File: src/rtl/health_alarm_escalator.sv
// Multi-channel health alarm: per-channel persistence filters, saturating severity sum,
// and an acknowledge/escalation FSM driving the warning display and nurse call.
module health_alarm_escalator #(
  parameter int NUM_CH     = 5,
  parameter int SEV_W      = 3,
  parameter int PERSIST    = 3,
  parameter int ESC_CYCLES = 8
) (
  input  logic                  clock,
  input  logic                  resetN,
  input  logic [2*NUM_CH-1:0]   chLevel,
  input  logic                  ack,
  output logic [SEV_W-1:0]      warning,
  output logic [NUM_CH-1:0]     activeMask,
  output logic                  alarm,
  output logic                  escalated
);

  localparam int CNT_W = $clog2(PERSIST + 1);
  localparam int SUM_W = $clog2(3 * NUM_CH + 1);
  localparam int CMP_W = (SUM_W > SEV_W) ? SUM_W : SEV_W;
  localparam int ESC_W = $clog2(ESC_CYCLES) + 1;
  localparam logic [SEV_W-1:0] SEV_MAX = '1;

  typedef enum logic [1:0] {IDLE, ALERT, ACKED, ESCALATED} stateT;

  logic [1:0]            lastRaw [NUM_CH];
  logic [CNT_W-1:0]      cnt     [NUM_CH];
  logic [NUM_CH-1:0][1:0] filt;

  logic [CMP_W-1:0]      sum;
  logic [SEV_W-1:0]      sev;
  logic [NUM_CH-1:0]     mask;

  stateT                 state;
  logic [ESC_W-1:0]      escCnt;
  logic [SEV_W-1:0]      ackLvl;

  // A level reaches filt only on the PERSIST-th consecutive edge sampling it.
  always_ff @(posedge clock or negedge resetN) begin
    if (!resetN) begin
      for (int i = 0; i < NUM_CH; i++) begin
        lastRaw[i] <= '0;
        cnt[i]     <= '0;
      end
      filt <= '0;
    end else begin
      // NOTE: state updates use <= so every channel sees pre-edge values regardless of loop order.
      for (int i = 0; i < NUM_CH; i++) begin
        if (chLevel[2*i +: 2] != lastRaw[i]) begin
          lastRaw[i] <= chLevel[2*i +: 2];
          cnt[i]     <= CNT_W'(1);
          if (PERSIST == 1) filt[i] <= chLevel[2*i +: 2];
        end else if (cnt[i] != CNT_W'(PERSIST)) begin
          cnt[i] <= cnt[i] + CNT_W'(1);
          if (cnt[i] == CNT_W'(PERSIST - 1)) filt[i] <= chLevel[2*i +: 2];
        end
      end
    end
  end

  // NOTE: every always_comb output gets a default first so no latch is inferred.
  always_comb begin
    sum  = '0;
    mask = '0;
    for (int i = 0; i < NUM_CH; i++) begin
      sum     = sum + CMP_W'(filt[i]);
      mask[i] = |filt[i];
    end
    sev = (sum > CMP_W'(SEV_MAX)) ? SEV_MAX : sum[SEV_W-1:0];
  end

  always_ff @(posedge clock or negedge resetN) begin
    if (!resetN) begin
      warning    <= '0;
      activeMask <= '0;
    end else begin
      warning    <= sev;
      activeMask <= mask;
    end
  end

  // Moore outputs are registered alongside the state they decode.
  always_ff @(posedge clock or negedge resetN) begin
    if (!resetN) begin
      state     <= IDLE;
      escCnt    <= '0;
      ackLvl    <= '0;
      alarm     <= 1'b0;
      escalated <= 1'b0;
    end else begin
      case (state)
        IDLE: begin
          if (sev != '0) begin
            state  <= ALERT;
            escCnt <= '0;
            alarm  <= 1'b1;
          end
        end
        ALERT: begin
          escCnt <= escCnt + ESC_W'(1);
          if (ack) begin
            state  <= ACKED;
            ackLvl <= sev;
            alarm  <= 1'b0;
          end else if (sev == '0) begin
            state <= IDLE;
            alarm <= 1'b0;
          end else if (escCnt == ESC_W'(ESC_CYCLES - 1)) begin
            state     <= ESCALATED;
            escalated <= 1'b1;
          end
        end
        ACKED: begin
          if (sev == '0) begin
            state <= IDLE;
          end else if (sev > ackLvl) begin
            state  <= ALERT;
            escCnt <= '0;
            alarm  <= 1'b1;
          end else begin
            ackLvl <= sev;
          end
        end
        ESCALATED: begin
          if (ack) begin
            state     <= (sev != '0) ? ACKED : IDLE;
            ackLvl    <= sev;
            alarm     <= 1'b0;
            escalated <= 1'b0;
          end
        end
        default: begin
          state     <= IDLE;
          alarm     <= 1'b0;
          escalated <= 1'b0;
        end
      endcase
    end
  end

endmodule

File: config.mk
export PLATFORM = asap7
export DESIGN_NAME = health_alarm_escalator
export DESIGN_NICKNAME = d
export VERILOG_FILES = /design/src/rtl/health_alarm_escalator.sv
export SDC_FILE = /design/constraint.sdc
export NUM_CORES = 1
export LEC_CHECK = 0
export BUFFER_PORTS_ARGS = -buffer_cell BUFx2_ASAP7_75t_R
export CAP_MARGIN = 20
export CORE_ASPECT_RATIO = 0.5
export CORE_MARGIN = 1.2
export CORE_UTILIZATION = 25
export CORNER = WC
export CTS_BUF_LIST = BUFx4_ASAP7_75t_R
export DETAILED_ROUTE_END_ITERATION = 12
export PLACE_DENSITY_LB_ADDON = 0.15
export SYNTH_ARGS = -nofsm -noshare
export SYNTH_HDL_FRONTEND = slang
export SYNTH_SLANG_ARGS = --single-unit
File: constraint.sdc
# times in ps, capacitances in fF
create_clock -name clock -period 1395 [get_ports clock]
set_input_delay 279 -clock clock [delete_from_list [all_inputs] [get_ports clock]]
set_output_delay 279 -clock clock [all_outputs]
set_load 1 [all_outputs]
File: asap7_excerpts/config.mk
# Some lines of asap7/config.mk
# The design's config.mk overrides what is set with ?=.
export DONT_USE_CELLS          = *x1p*_ASAP7* *xp*_ASAP7*
export DONT_USE_CELLS          += SDF* ICG*
export IO_PLACER_H             ?= M4
export IO_PLACER_V             ?= M5
export MIN_ROUTING_LAYER       ?= M2
export MIN_CLK_ROUTING_LAYER   ?= M4
export MAX_ROUTING_LAYER       ?= M7
File: asap7_excerpts/tech.lef
# Some lines of asap7/lef/asap7_tech_1x_201209.lef
LAYER M1
  TYPE ROUTING ;
  DIRECTION VERTICAL ;
  PITCH 0.036 ;
  WIDTH 0.018 ;
END M1
LAYER M2
  TYPE ROUTING ;
  DIRECTION HORIZONTAL ;
  WIDTH 0.018 ;
  PITCH 0.045 0.036 ;
END M2
LAYER M3
  TYPE ROUTING ;
  DIRECTION VERTICAL ;
  PITCH 0.036 ;
  WIDTH 0.018 ;
END M3
LAYER M4
  TYPE ROUTING ;
  DIRECTION HORIZONTAL ;
  PITCH 0.048 ;
  WIDTH 0.024 ;
END M4
LAYER M5
  TYPE ROUTING ;
  DIRECTION VERTICAL ;
  PITCH 0.048 ;
  WIDTH 0.024 ;
END M5
LAYER M6
  TYPE ROUTING ;
  DIRECTION HORIZONTAL ;
  PITCH 0.064 ;
  WIDTH 0.032 ;
END M6
LAYER M7
  TYPE ROUTING ;
  DIRECTION VERTICAL ;
  PITCH 0.064 ;
  WIDTH 0.032 ;
  TYPE ROUTING ;
  DIRECTION VERTICAL ;
END M7
# Some lines of asap7/lef/asap7sc7p5t_28_R_1x_220121a.lef
SITE asap7sc7p5t
  CLASS CORE ;
  SIZE 0.054 BY 0.270 ;
END asap7sc7p5t
File: asap7_excerpts/setRC.tcl
# Some lines of asap7/setRC.tcl
# Resistance in kohm and capacitance in fF, per um of wire. Final timing uses extracted values instead.
set_layer_rc -layer M2 -resistance 4.62311E-02 -capacitance 1.84542E-01
set_layer_rc -layer M3 -resistance 3.63251E-02 -capacitance 1.53955E-01
set_layer_rc -layer M4 -resistance 2.03083E-02 -capacitance 1.89434E-01
set_layer_rc -layer M5 -resistance 1.93005E-02 -capacitance 1.71593E-01
set_layer_rc -layer M6 -resistance 1.18619E-02 -capacitance 1.76146E-01
set_layer_rc -layer M7 -resistance 1.25311E-02 -capacitance 1.47030E-01
set_wire_rc -signal -resistance 3.23151E-02 -capacitance 1.73323E-01
set_wire_rc -clock -resistance 5.13971E-02 -capacitance 1.44549E-01
File: asap7_excerpts/cells.lib
/* Parts of the Liberty data used for synthesis and timing (excerpt, values as in the source). It
   holds, for a selection of cell families, the type with the most total area after synthesis (run
   1). It also covers part of the worst setup path after layout (run 1). Delay tables are given for
   some arcs of that path, cut to the rows and columns near its slews and loads. Of an arc's
   conditions, only those that set its delay on the path are kept. The other tables are samples, cut
   to their first index points. All files have the units and conditions of the first. Other cells,
   attributes and tables are omitted. */
/* asap7/lib/NLDM/asap7sc7p5t_AO_RVT_SS_nldm_211120.lib.gz */
library (asap7sc7p5t_AO_RVT_SS_nldm_211120) {
  delay_model : table_lookup;
  capacitive_load_unit (1,ff);
  leakage_power_unit : "1pW";
  time_unit : "1ps";
  voltage_unit : "1V";
  nom_temperature : 100;
  nom_voltage : 0.63;
  operating_conditions (PVT_0P63V_100C) {
    process : 1;
    temperature : 100;
    voltage : 0.63;
  }
  lu_table_template (delay_template_7x7_x1) {
    variable_1 : input_net_transition;
    variable_2 : total_output_net_capacitance;
  }
  cell (AO221x1_ASAP7_75t_R) {
    area : 0.1458;
    pin (Y) {
      direction : output;
      function : "(A1 * A2) + (B1 * B2) + (C)";
      timing () {
        related_pin : "A2";
        timing_sense : positive_unate;
        timing_type : combinational;
        when : "(A1 * B1 * !B2 * !C)";
        cell_rise (delay_template_7x7_x1) {
          index_1 ("40, 80");
          index_2 ("2.88, 5.76");
          values ( \
            "62.5802, 81.7701", \
            "72.1344, 91.3356" \
          );
        }
      }
    }
    pin (A1) {
      direction : input;
      capacitance : 0.437155;
      rise_capacitance : 0.434319;
      fall_capacitance : 0.437155;
    }
    pin (A2) {
      direction : input;
      capacitance : 0.404668;
      rise_capacitance : 0.403759;
      fall_capacitance : 0.404668;
    }
    pin (B1) {
      direction : input;
      capacitance : 0.483656;
      rise_capacitance : 0.483545;
      fall_capacitance : 0.483656;
    }
    pin (B2) {
      direction : input;
      capacitance : 0.451061;
      rise_capacitance : 0.451061;
      fall_capacitance : 0.44697;
    }
    pin (C) {
      direction : input;
      capacitance : 0.447895;
      rise_capacitance : 0.443705;
      fall_capacitance : 0.447895;
    }
  }
}
/* asap7/lib/NLDM/asap7sc7p5t_INVBUF_RVT_SS_nldm_220122.lib.gz */
library (asap7sc7p5t_INVBUF_RVT_SS_nldm_211120) {
  lu_table_template (delay_template_7x7_x1) {
    variable_1 : input_net_transition;
    variable_2 : total_output_net_capacitance;
  }
  cell (INVx1_ASAP7_75t_R) {
    area : 0.04374;
    leakage_power () {
      value : 707.158;
    }
    pin (Y) {
      direction : output;
      function : "!A";
      timing () {
        related_pin : "A";
        timing_sense : negative_unate;
        timing_type : combinational;
        cell_rise (delay_template_7x7_x1) {
          index_1 ("20, 40, 80, 160");
          index_2 ("1.44, 2.88");
          values ( \
            "20.0288, 29.3156", \
            "26.8262, 36.9058", \
            "36.0015, 49.924", \
            "47.861, 67.3146" \
          );
        }
      }
    }
    pin (A) {
      direction : input;
      capacitance : 0.578766;
      rise_capacitance : 0.578766;
      fall_capacitance : 0.578112;
    }
  }
}
/* asap7/lib/NLDM/asap7sc7p5t_OA_RVT_SS_nldm_211120.lib.gz */
library (asap7sc7p5t_OA_RVT_SS_nldm_211120) {
  lu_table_template (delay_template_7x7_x1) {
    variable_1 : input_net_transition;
    variable_2 : total_output_net_capacitance;
  }
  cell (OA21x2_ASAP7_75t_R) {
    area : 0.10206;
    leakage_power () {
      value : 2495.68;
    }
    pin (Y) {
      direction : output;
      function : "(A1 * B) + (A2 * B)";
    }
    pin (A1) {
      direction : input;
      capacitance : 0.513005;
      rise_capacitance : 0.508331;
      fall_capacitance : 0.513005;
    }
    pin (A2) {
      direction : input;
      capacitance : 0.542924;
      rise_capacitance : 0.542924;
      fall_capacitance : 0.542145;
    }
    pin (B) {
      direction : input;
      capacitance : 0.531608;
      rise_capacitance : 0.531608;
      fall_capacitance : 0.525547;
    }
  }
  cell (OAI22x1_ASAP7_75t_R) {
    area : 0.1458;
    pin (Y) {
      direction : output;
      function : "(!A1 * !A2) + (!B1 * !B2)";
      timing () {
        related_pin : "A2";
        timing_sense : negative_unate;
        timing_type : combinational;
        when : "(!A1 * B1 * !B2)";
        cell_rise (delay_template_7x7_x1) {
          index_1 ("40, 80");
          index_2 ("1.44, 2.88");
          values ( \
            "30.7957, 40.4814", \
            "39.5058, 51.9166" \
          );
        }
      }
    }
    pin (A1) {
      direction : input;
      capacitance : 0.986373;
      rise_capacitance : 0.978498;
      fall_capacitance : 0.986373;
    }
    pin (A2) {
      direction : input;
      capacitance : 1.12479;
      rise_capacitance : 1.12479;
      fall_capacitance : 1.12278;
    }
    pin (B1) {
      direction : input;
      capacitance : 0.900174;
      rise_capacitance : 0.900174;
      fall_capacitance : 0.897666;
    }
    pin (B2) {
      direction : input;
      capacitance : 1.03847;
      rise_capacitance : 1.03847;
      fall_capacitance : 1.02743;
    }
  }
}
/* asap7/lib/NLDM/asap7sc7p5t_SEQ_RVT_SS_nldm_220123.lib */
library (asap7sc7p5t_SEQ_RVT_SS_nldm_220123) {
  lu_table_template (delay_template_7x7) {
    variable_1 : input_net_transition;
    variable_2 : total_output_net_capacitance;
  }
  power_lut_template (passive_power_template_7x1) {
    variable_1 : input_transition_time;
  }
  cell (DFFASRHQNx1_ASAP7_75t_R) {
    area : 0.37908;
    leakage_power () {
      value : 4004.39;
    }
    pin (QN) {
      direction : output;
      function : "IQN";
      timing () {
        related_pin : "CLK";
        timing_sense : non_unate;
        timing_type : rising_edge;
        cell_fall (delay_template_7x7) {
          index_1 ("40, 80, 160");
          index_2 ("1.44, 2.88, 5.76");
          values ( \
            "102.134, 116.347, 136.878", \
            "113.186, 127.4, 147.952", \
            "128.851, 143.06, 163.615" \
          );
        }
      }
    }
    pin (CLK) {
      direction : input;
      capacitance : 0.433982;
      rise_capacitance : 0.433982;
      fall_capacitance : 0.433396;
      internal_power () {
        when : "(!D * !RESETN * !SETN * !QN)";
        rise_power (passive_power_template_7x1) {
          index_1 ("5, 10");
          values ( \
            "0.212268, 0.210696" \
          );
        }
      }
    }
    pin (D) {
      direction : input;
      capacitance : 0.527811;
      rise_capacitance : 0.527811;
      fall_capacitance : 0.521693;
    }
    pin (RESETN) {
      direction : input;
      capacitance : 0.704025;
      rise_capacitance : 0.704025;
      fall_capacitance : 0.701066;
    }
    pin (SETN) {
      direction : input;
      capacitance : 1.02641;
      rise_capacitance : 1.02641;
      fall_capacitance : 1.0259;
    }
    ff (IQN,IQNN) {
      clear : "!SETN";
      clocked_on : "CLK";
      next_state : "!D";
      preset : "!RESETN";
    }
  }
}
/* asap7/lib/NLDM/asap7sc7p5t_SIMPLE_RVT_SS_nldm_211120.lib.gz */
library (asap7sc7p5t_SIMPLE_RVT_SS_nldm_211120) {
  lu_table_template (delay_template_7x7_x1) {
    variable_1 : input_net_transition;
    variable_2 : total_output_net_capacitance;
  }
  power_lut_template (power_template_7x7_x1) {
    variable_1 : input_transition_time;
    variable_2 : total_output_net_capacitance;
  }
  cell (FAx1_ASAP7_75t_R) {
    area : 0.20412;
    pin (CON) {
      direction : output;
      function : "(!A * !B) + (!A * !CI) + (!B * !CI)";
    }
    pin (SN) {
      direction : output;
      function : "(A * B * !CI) + (A * !B * CI) + (!A * B * CI) + (!A * !B * !CI)";
      timing () {
        related_pin : "B";
        timing_sense : non_unate;
        timing_type : combinational;
        cell_fall (delay_template_7x7_x1) {
          index_1 ("40, 80");
          index_2 ("1.44, 2.88");
          values ( \
            "88.9363, 132.965", \
            "101.412, 144.826" \
          );
        }
      }
    }
    pin (A) {
      direction : input;
      capacitance : 1.68142;
      rise_capacitance : 1.68142;
      fall_capacitance : 1.67812;
    }
    pin (B) {
      direction : input;
      capacitance : 1.83977;
      rise_capacitance : 1.83875;
      fall_capacitance : 1.83977;
    }
    pin (CI) {
      direction : input;
      capacitance : 1.3961;
      rise_capacitance : 1.3915;
      fall_capacitance : 1.3961;
    }
  }
  cell (NAND2x1_ASAP7_75t_R) {
    area : 0.08748;
    leakage_power () {
      value : 1019.9;
    }
    pin (Y) {
      direction : output;
      function : "(!A) + (!B)";
      internal_power () {
        related_pin : "B";
        rise_power (power_template_7x7_x1) {
          index_1 ("5, 10, 20");
          index_2 ("0.72, 1.44, 2.88");
          values ( \
            "0.154834, 0.159677, 0.1632", \
            "0.148475, 0.154539, 0.158739", \
            "0.143537, 0.146808, 0.152931" \
          );
        }
      }
    }
    pin (A) {
      direction : input;
      capacitance : 0.924899;
      rise_capacitance : 0.924899;
      fall_capacitance : 0.89242;
    }
    pin (B) {
      direction : input;
      capacitance : 0.924444;
      rise_capacitance : 0.924352;
      fall_capacitance : 0.924444;
    }
  }
  cell (NAND2x2_ASAP7_75t_R) {
    area : 0.1458;
    pin (Y) {
      direction : output;
      function : "(!A) + (!B)";
      timing () {
        related_pin : "A";
        timing_sense : negative_unate;
        timing_type : combinational;
        cell_rise (delay_template_7x7_x1) {
          index_1 ("80, 160, 320");
          index_2 ("2.88, 5.76");
          values ( \
            "43.7543, 56.1302", \
            "59.5327, 76.3554", \
            "81.1114, 104.489" \
          );
        }
      }
    }
    pin (A) {
      direction : input;
      capacitance : 1.79122;
      rise_capacitance : 1.79122;
      fall_capacitance : 1.73033;
    }
    pin (B) {
      direction : input;
      capacitance : 1.91095;
      rise_capacitance : 1.91095;
      fall_capacitance : 1.90864;
    }
  }
  cell (XOR2x2_ASAP7_75t_R) {
    area : 0.16038;
    leakage_power () {
      value : 3291.53;
    }
    pin (Y) {
      direction : output;
      function : "(A * !B) + (!A * B)";
    }
    pin (A) {
      direction : input;
      capacitance : 0.847255;
      rise_capacitance : 0.783507;
      fall_capacitance : 0.847255;
    }
    pin (B) {
      direction : input;
      capacitance : 0.901156;
      rise_capacitance : 0.901156;
      fall_capacitance : 0.893152;
    }
  }
}
# == Use of the excerpt's cells after synthesis (run 1) ==
# synth_cells_by_type
cell_type,count,area_um2
DFFASRHQNx1,49,18.575
NAND2x1,26,2.274
INVx1,43,1.881
OA21x2,18,1.837
XOR2x2,10,1.604
FAx1,5,1.021
AO221x1,1,0.146
NAND2x2,1,0.146
OAI22x1,1,0.146
other types (26),87,9.142
all cells,241,36.771

# == Slew, load and delay along the final worst setup path (run 1) ==
# Extracted parasitics: loads include the wires, and delays are computed at the effective capacitance, not at the whole load.
# layout_launch
path_type,reg2reg
launch_clock_arrival_ps,83.1
# layout_path_arcs
cell_type,arc,edges,wire_delay_in_ps,input_slew_ps,output_load_fF,cell_delay_ps
DFFASRHQNx1,CLK -> QN,rise -> fall,0.0,41.4,2.77,115.5
INVx1,A -> Y,fall -> rise,0.1,59.3,1.95,35.4
FAx1,B -> SN,rise -> fall,0.2,43.7,2.11,110.4
INVx1,A -> Y,fall -> rise,0.1,105.2,1.51,40.4
FAx1,CI -> SN,rise -> fall,0.1,49.5,1.24,84.4
OAI22x1,A2 -> Y,fall -> rise,0.1,65.6,1.58,37.4
FAx1,CI -> SN,rise -> fall,0.2,59.3,3.01,141.1
NAND2x2,A -> Y,fall -> rise,0.4,145.7,3.43,59.7
AO221x1,A2 -> Y,rise -> rise,0.4,66.3,5.56,86.6
AO211x2,A1 -> Y,rise -> rise,0.3,90.3,0.71,61.6
OA21x2,B -> Y,rise -> rise,0.1,17.6,0.61,31.3
# layout_path_end
arrival_ps,888.9
required_time_ps,1453.0
setup_slack_ps,564.1

==> impl_metrics.yaml, run 1 <==
status:
  outcome: "complete, no violations"
power:
  p_comb_share_pct: 49.3
  p_sw_share_pct: 41.6
  leakagePower_nw: 355
  seq_power_share_pct: 37.0
  pwr-share-clk_pct: 13.7
  p_sw_mw: 0.0522
  max-vdd-ir-drop_mv: 0.974
  p_int_mw: 0.0729
  p_per_area_nw_per_um2: 3010
floorplanning:
  rows: 31
  die_h_um: 11.0
  io_pins: 23
  fp.dieW_um: 19.6
  core_area_um2: 143
  dieArea_um2: 215
  start_util_pct: 25.7
layout:
  layout_common_cells: "49 x DFFASRHQNx1, 49 x TIEHIx1, 43 x INVx1"
  fin_util_pct: 29.2
  fillers: 645
  drive_gt1_share_pct: 29.2
  multiInputGateArea_um2: 14.8
  final_net_count: 318
  seq_area_um2: 18.6
  syn_to_final_growth_pct: 13.4
  insertedDiodeCount: 0
clock_tree:
  clock_latency_ps: 84
  clkSlewWorstSetupHoldPaths_ps: 42
  cts_max_level: 2
  cts_tree: "done"
  cts-hold-fix-buffers: 0
  clockRootBuffer: "BUFx4"
  post-cts-setup-buffers: 0
  cts_buffers: 5
  cts.sinks: 49
  clk_path_buf_depth: 2
  ctsResizeCount: 0
worst_setup_path:
  cp.depth: 10
  r2r_cells: 10
  cp_common_cell: "FAx1"
  critPathBufInv: 2
  path_class: "reg -> reg"
  slowest_stage: "FAx1"
  worstSetupStartpointType: "flop"
  worstPathRequired_ps: 1453
  worstPathArrival_ps: 889
  crit_family: "adder cells"
  worstPathMaxFanout: 6
  crit_chain: "INVx1 > FAx1 > INVx1 > FAx1 > OAI22x1 > FAx1 > NAND2x2 > AO221x1 > AO211x2 > OA21x2"
  slowest_delay_ps: 141
  cp-end-kind: "flop"
synthesis:
  synth_area_um2: 36.8
  synthFlopType: "DFFASRHQNx1"
  synth_area_per_cell_um2: 0.153
  ys_ff_latch: 49
  synthArstFlopShare_pct: 100
  synthesis.instances: 241
  synth_seq_area_share_pct: 50.5
  ys_types: 35
  ys_warn_count: 1
grt:
  overflow: 0
  grt_pass1_wl_um: 983
  grt_pass1_vias: 2043
  grt_use_total_pct: 3.51
  grt_max_degree: 36
sta:
  skew_ps: 5.06
  finalSetupTns_ps: 0
  max_freq_mhz: 1200
  finalHoldViolCount: 0
  setup_viol: 0
  period_minus_slack_ps: 831
  tightest_slew_ps: 239
  finalCritPeriodShare_pct: 59.6
  slew_headroom_pct: 25.3
  final_max_slew_viol_count: 0
  rsz0062_at_grt: "no"
routing:
  wire_per_inst_um: 1.58
  drt-total-wl_um: 575
  vias_per_cell: 5.79
  final_antenna_net_count: 0
  drc_errors: 0
  vias: 2103
  first_pass_iters: 2
  initialDrtViolationCount: 63
placement:
  post-dp-hpwl_um: 439
  portBuffers: 22
  place.gp.congestion: 0.517
run:
  max_cap_violations: 0
worst_hold_path:
  hold_depth: 1
  worstHoldPathType: "reg -> reg"
==> stage by stage <==
stage	cells	worst slack [ps]	hold WS (ps)	cell area [um^2]	power (mW)
after floorplan	289	643	84.0	38.9	0.103
after global placement	355	583	89.4	40.9	0.109
after detailed placement	355	568	89.4	40.9	0.109
after CTS	363	559	86.4	41.7	0.127
after global routing	363	520	88.4	41.7	0.132
final	363	564	84.0	41.7	0.125
==> logic make-up after synthesis <==
logic type	count (synthesis)	synth area share [%]
other	1	0.119
buffers and inverters	63	9.24
AND/OR/NAND/NOR	57	13.9
flip-flops	49	50.5
XOR/XNOR	15	6.66
AO/OA/AOI/OAI	50	16.5
adder cells (fa/ha/maj)	6	3.13
==> cell type report <==
type	count	share of cell area [%]
clock buffer	6	1.47
clock inverter	2	0.420
inverter	44	4.65
multi-input combinational	128	35.4
sequential	49	44.6
tap	62	4.34
tie	49	5.14
timing repair buffer	23	4.02
==> Yosys cell counts (2+ instances only) <==
master	count	area, um^2
XOR2x2	10	1.60
AOI21x1	2	0.233
AND4x1	2	0.204
FAx1	5	1.02
AO211x2	3	0.700
NAND2x1	26	2.27
OR3x1	14	1.22
OA21x2	18	1.84
BUFx2	18	1.31
AO22x1	3	0.394
AO21x1	4	0.350
XNOR2x2	2	0.321
OR2x2	3	0.262
AND2x2	4	0.350
OA211x2	7	0.816
OAI21x1	4	0.467
INVx1	43	1.88
NOR2x1	3	0.262
AO21x2	3	0.306
DFFASRHQNx1	49	18.6
XNOR2x1	2	0.350
AND3x1	3	0.262
==> power groups by stage <==
| stage | registers, mW | logic [mW] | clock network [mW] |
|---|---|---|---|
| 4_1_cts | 0.0466 | 0.0622 | 0.0179 |
| 2_1_floorplan | 0.0445 | 0.0584 | 0 |
| 3_3_place_gp | 0.0473 | 0.0614 | 0 |
| 6_report | 0.0464 | 0.0618 | 0.0172 |
| 5_1_grt | 0.0472 | 0.0655 | 0.0189 |
| 3_5_place_dp | 0.0474 | 0.0620 | 0 |
==> sequential cells by signal, summed over array words and instances (netlist names) <==
signal,count
cnt,10
filt,10
lastRaw,10
activeMask,5
escCnt,4
ackLvl,3
warning,3
state,2
alarm,1
escalated,1
==> path summary, 6_finish.rpt <==
path                          from  slack, ps       endpoint
max                        filt[2]        564      ackLvl[0]
min                        filt[5]         84  activeMask[2]
max reg2reg                filt[2]        564      ackLvl[0]
min reg2reg                filt[5]         84  activeMask[2]
max in group asynchronous   resetN       1019     lastRaw[5]
min in group asynchronous   resetN        196      escCnt[1]
==> per-layer routing <==
layer	wire length (um)	share of wire, %	track usage [%]
M7	0	0	0
M6	0	0	0
M2	259	45	8.10
M3	268	47	6.46
M5	16	2.8	1.14
M4	30	5.2	1.49
(Power assumes the default switching activity.)
==> run 2: changes to the inputs <==
==> constraint.sdc (replaced) <==
# times in ps, capacitances in fF
create_clock -name clock -period 691 [get_ports clock]
set_input_delay 138.2 -clock clock [delete_from_list [all_inputs] [get_ports clock]]
set_output_delay 138.2 -clock clock [all_outputs]
set_load 1 [all_outputs]
==> impl_metrics.yaml, run 2 (synthesized netlist as in run 1, its figures left out) <==
worst_setup_path:
  path_class: "reg -> reg"
  cp_common_cell: "FAx1"
  worstPathArrival_ps: 754
  critPathBufInv: 3
  worstSetupStartpointType: "flop"
  worstPathRequired_ps: 749
  crit_chain: "INVx1 > FAx1 > INVx1 > FAx1 > OAI22x1 > FAx1 > BUFx3 > OA211x2 > AO221x2 > AOI21x1 > OA21x2"
  crit_family: "adder cells"
  slowest_stage: "DFFASRHQNx1"
  worstPathMaxFanout: 3
  cp-end-kind: "flop"
  slowest_delay_ps: 98
routing:
  drt-total-wl_um: 585
  final_antenna_net_count: 0
  first_pass_iters: 2
  initialDrtViolationCount: 37
  drc_errors: 0
  wire_per_inst_um: 1.53
  vias: 2158
  vias_per_cell: 5.63
clock_tree:
  clockRootBuffer: "BUFx4"
  clkSlewWorstSetupHoldPaths_ps: 42
  cts_max_level: 2
  cts.sinks: 49
  clk_path_buf_depth: 2
  cts_tree: "done"
  cts-hold-fix-buffers: 0
  clock_latency_ps: 84
  cts_buffers: 5
layout:
  insertedDiodeCount: 0
  layout_common_cells: "49 x DFFASRHQNx1, 49 x TIEHIx1, 42 x INVx1"
  reg_top3: "cnt x10, filt x10, lastRaw x10"
  final_area_um2: 43.3
  syn_to_final_growth_pct: 17.7
  drive_gt1_share_pct: 34.6
  final_net_count: 338
grt:
  grt_max_degree: 34
  grt_pass1_vias: 2065
  overflow: 0
  grt_use_total_pct: 3.53
  grt_pass1_wl_um: 982
floorplanning:
  core_area_um2: 143
  io_pins: 23
  fp.dieW_um: 19.6
  dieArea_um2: 215
  die_h_um: 11.0
  start_util_pct: 25.7
  rows: 31
sta:
  rsz0062_at_grt: "yes"
  max_freq_mhz: 1440
  tightest_slew_ps: 232
  setup_viol: 4
  final_max_slew_viol_count: 0
  period_minus_slack_ps: 696
  skew_ps: 5.38
  slew_headroom_pct: 27.4
  hold_ws_ps: 54.8
  finalHoldViolCount: 0
  setup_slack_ps: -4.75
  finalCritPeriodShare_pct: 101
placement:
  place_ws_ps: -75.6
  portBuffers: 22
  place_area_um2: 42.1
  place.gp.congestion: 0.526
  post-dp-hpwl_um: 449
power:
  max-vdd-ir-drop_mv: 2.14
  total_power_mw: 0.272
  p_int_mw: 0.163
  pwr-share-clk_pct: 12.6
  leakagePower_nw: 390
  p_per_area_nw_per_um2: 6280
  p_comb_share_pct: 54.1
  p_sw_share_pct: 39.8
  seq_power_share_pct: 33.3
  p_sw_mw: 0.108
status:
  violations: "setup timing"
  outcome: "complete, but fails checks"
worst_hold_path:
  worstHoldPathType: "in -> reg"
run:
  max_cap_violations: 0
-- run 2: cell types whose count changed in the layout (fill, tap and decap cells not counted), sizes merged --
| cell | delta |
|---|---|
| BUF | +20 |
-- run 2: final timing paths --
kind                                  from            end  slack, ps  depth (start not counted)
worst max-delay path               filt[2]      ackLvl[2]         -5                         11
worst min-delay path            chLevel[8]     lastRaw[0]         55                          1
worst max register to register     filt[2]      ackLvl[2]         -5                         11
worst min register to register     filt[7]  activeMask[3]         87                          1
max in group asynchronous           resetN         cnt[5]        440                          2
min in group asynchronous           resetN      escCnt[2]         86                          1
-- run 2: stage by stage --
step | util (%) | cells | setup TNS [ps]
after floorplan | - | 289 | -447
after global placement | 29.5 | 371 | -330
after detailed placement | 29.5 | 371 | -540
after CTS | 30.2 | 382 | -25.0
after global routing | 30.3 | 383 | -327
final | 30.3 | 383 | -14.7
-- run 2: power by group through the flow --
stage	Clock (mW)	Combinational, mW	Sequential [mW]
floorplan	0	0.118	0.0897
global placement	0	0.136	0.0926
detailed placement	0	0.137	0.0925
CTS	0.0358	0.148	0.0907
global route	0.0376	0.157	0.0920
finish	0.0342	0.147	0.0906
-- run 2: layout make-up --
class                   instances  area, um^2
fillers                       665        99.6
flip-flops and latches         49        18.6
multi-input cells             128        14.8
repair buffers                 43        3.27
tie cells                      49        2.14
inverters                      44        1.95
well taps                      62        1.81
clock buffers                   6       0.612
clock inverters                 2       0.131
-- run 2: what timing repair did --
action	CTS	global route
resized for setup	2	1
pin swaps	3	6
setup endpoints to repair	11	11
setup buffers	3	1
-- run 2: worst register-to-register path, stage by stage, from the launching register on --
cell         delay, ps
DFFASRHQNx1         98
INVx1               29
FAx1                82
INVx1               35
FAx1                72
OAI22x1             37
FAx1                90
BUFx3               41
OA211x2             53
AO221x2             62
AOI21x1             33
OA21x2              39
-- run 2: routing by layer --
layer | wire, um | global-route usage [%]
M2 | 264 | 8.25
M3 | 272 | 6.59
M4 | 27 | 1.29
M5 | 20 | 1.16
M6 | 0 | 0
M7 | 0 | 0
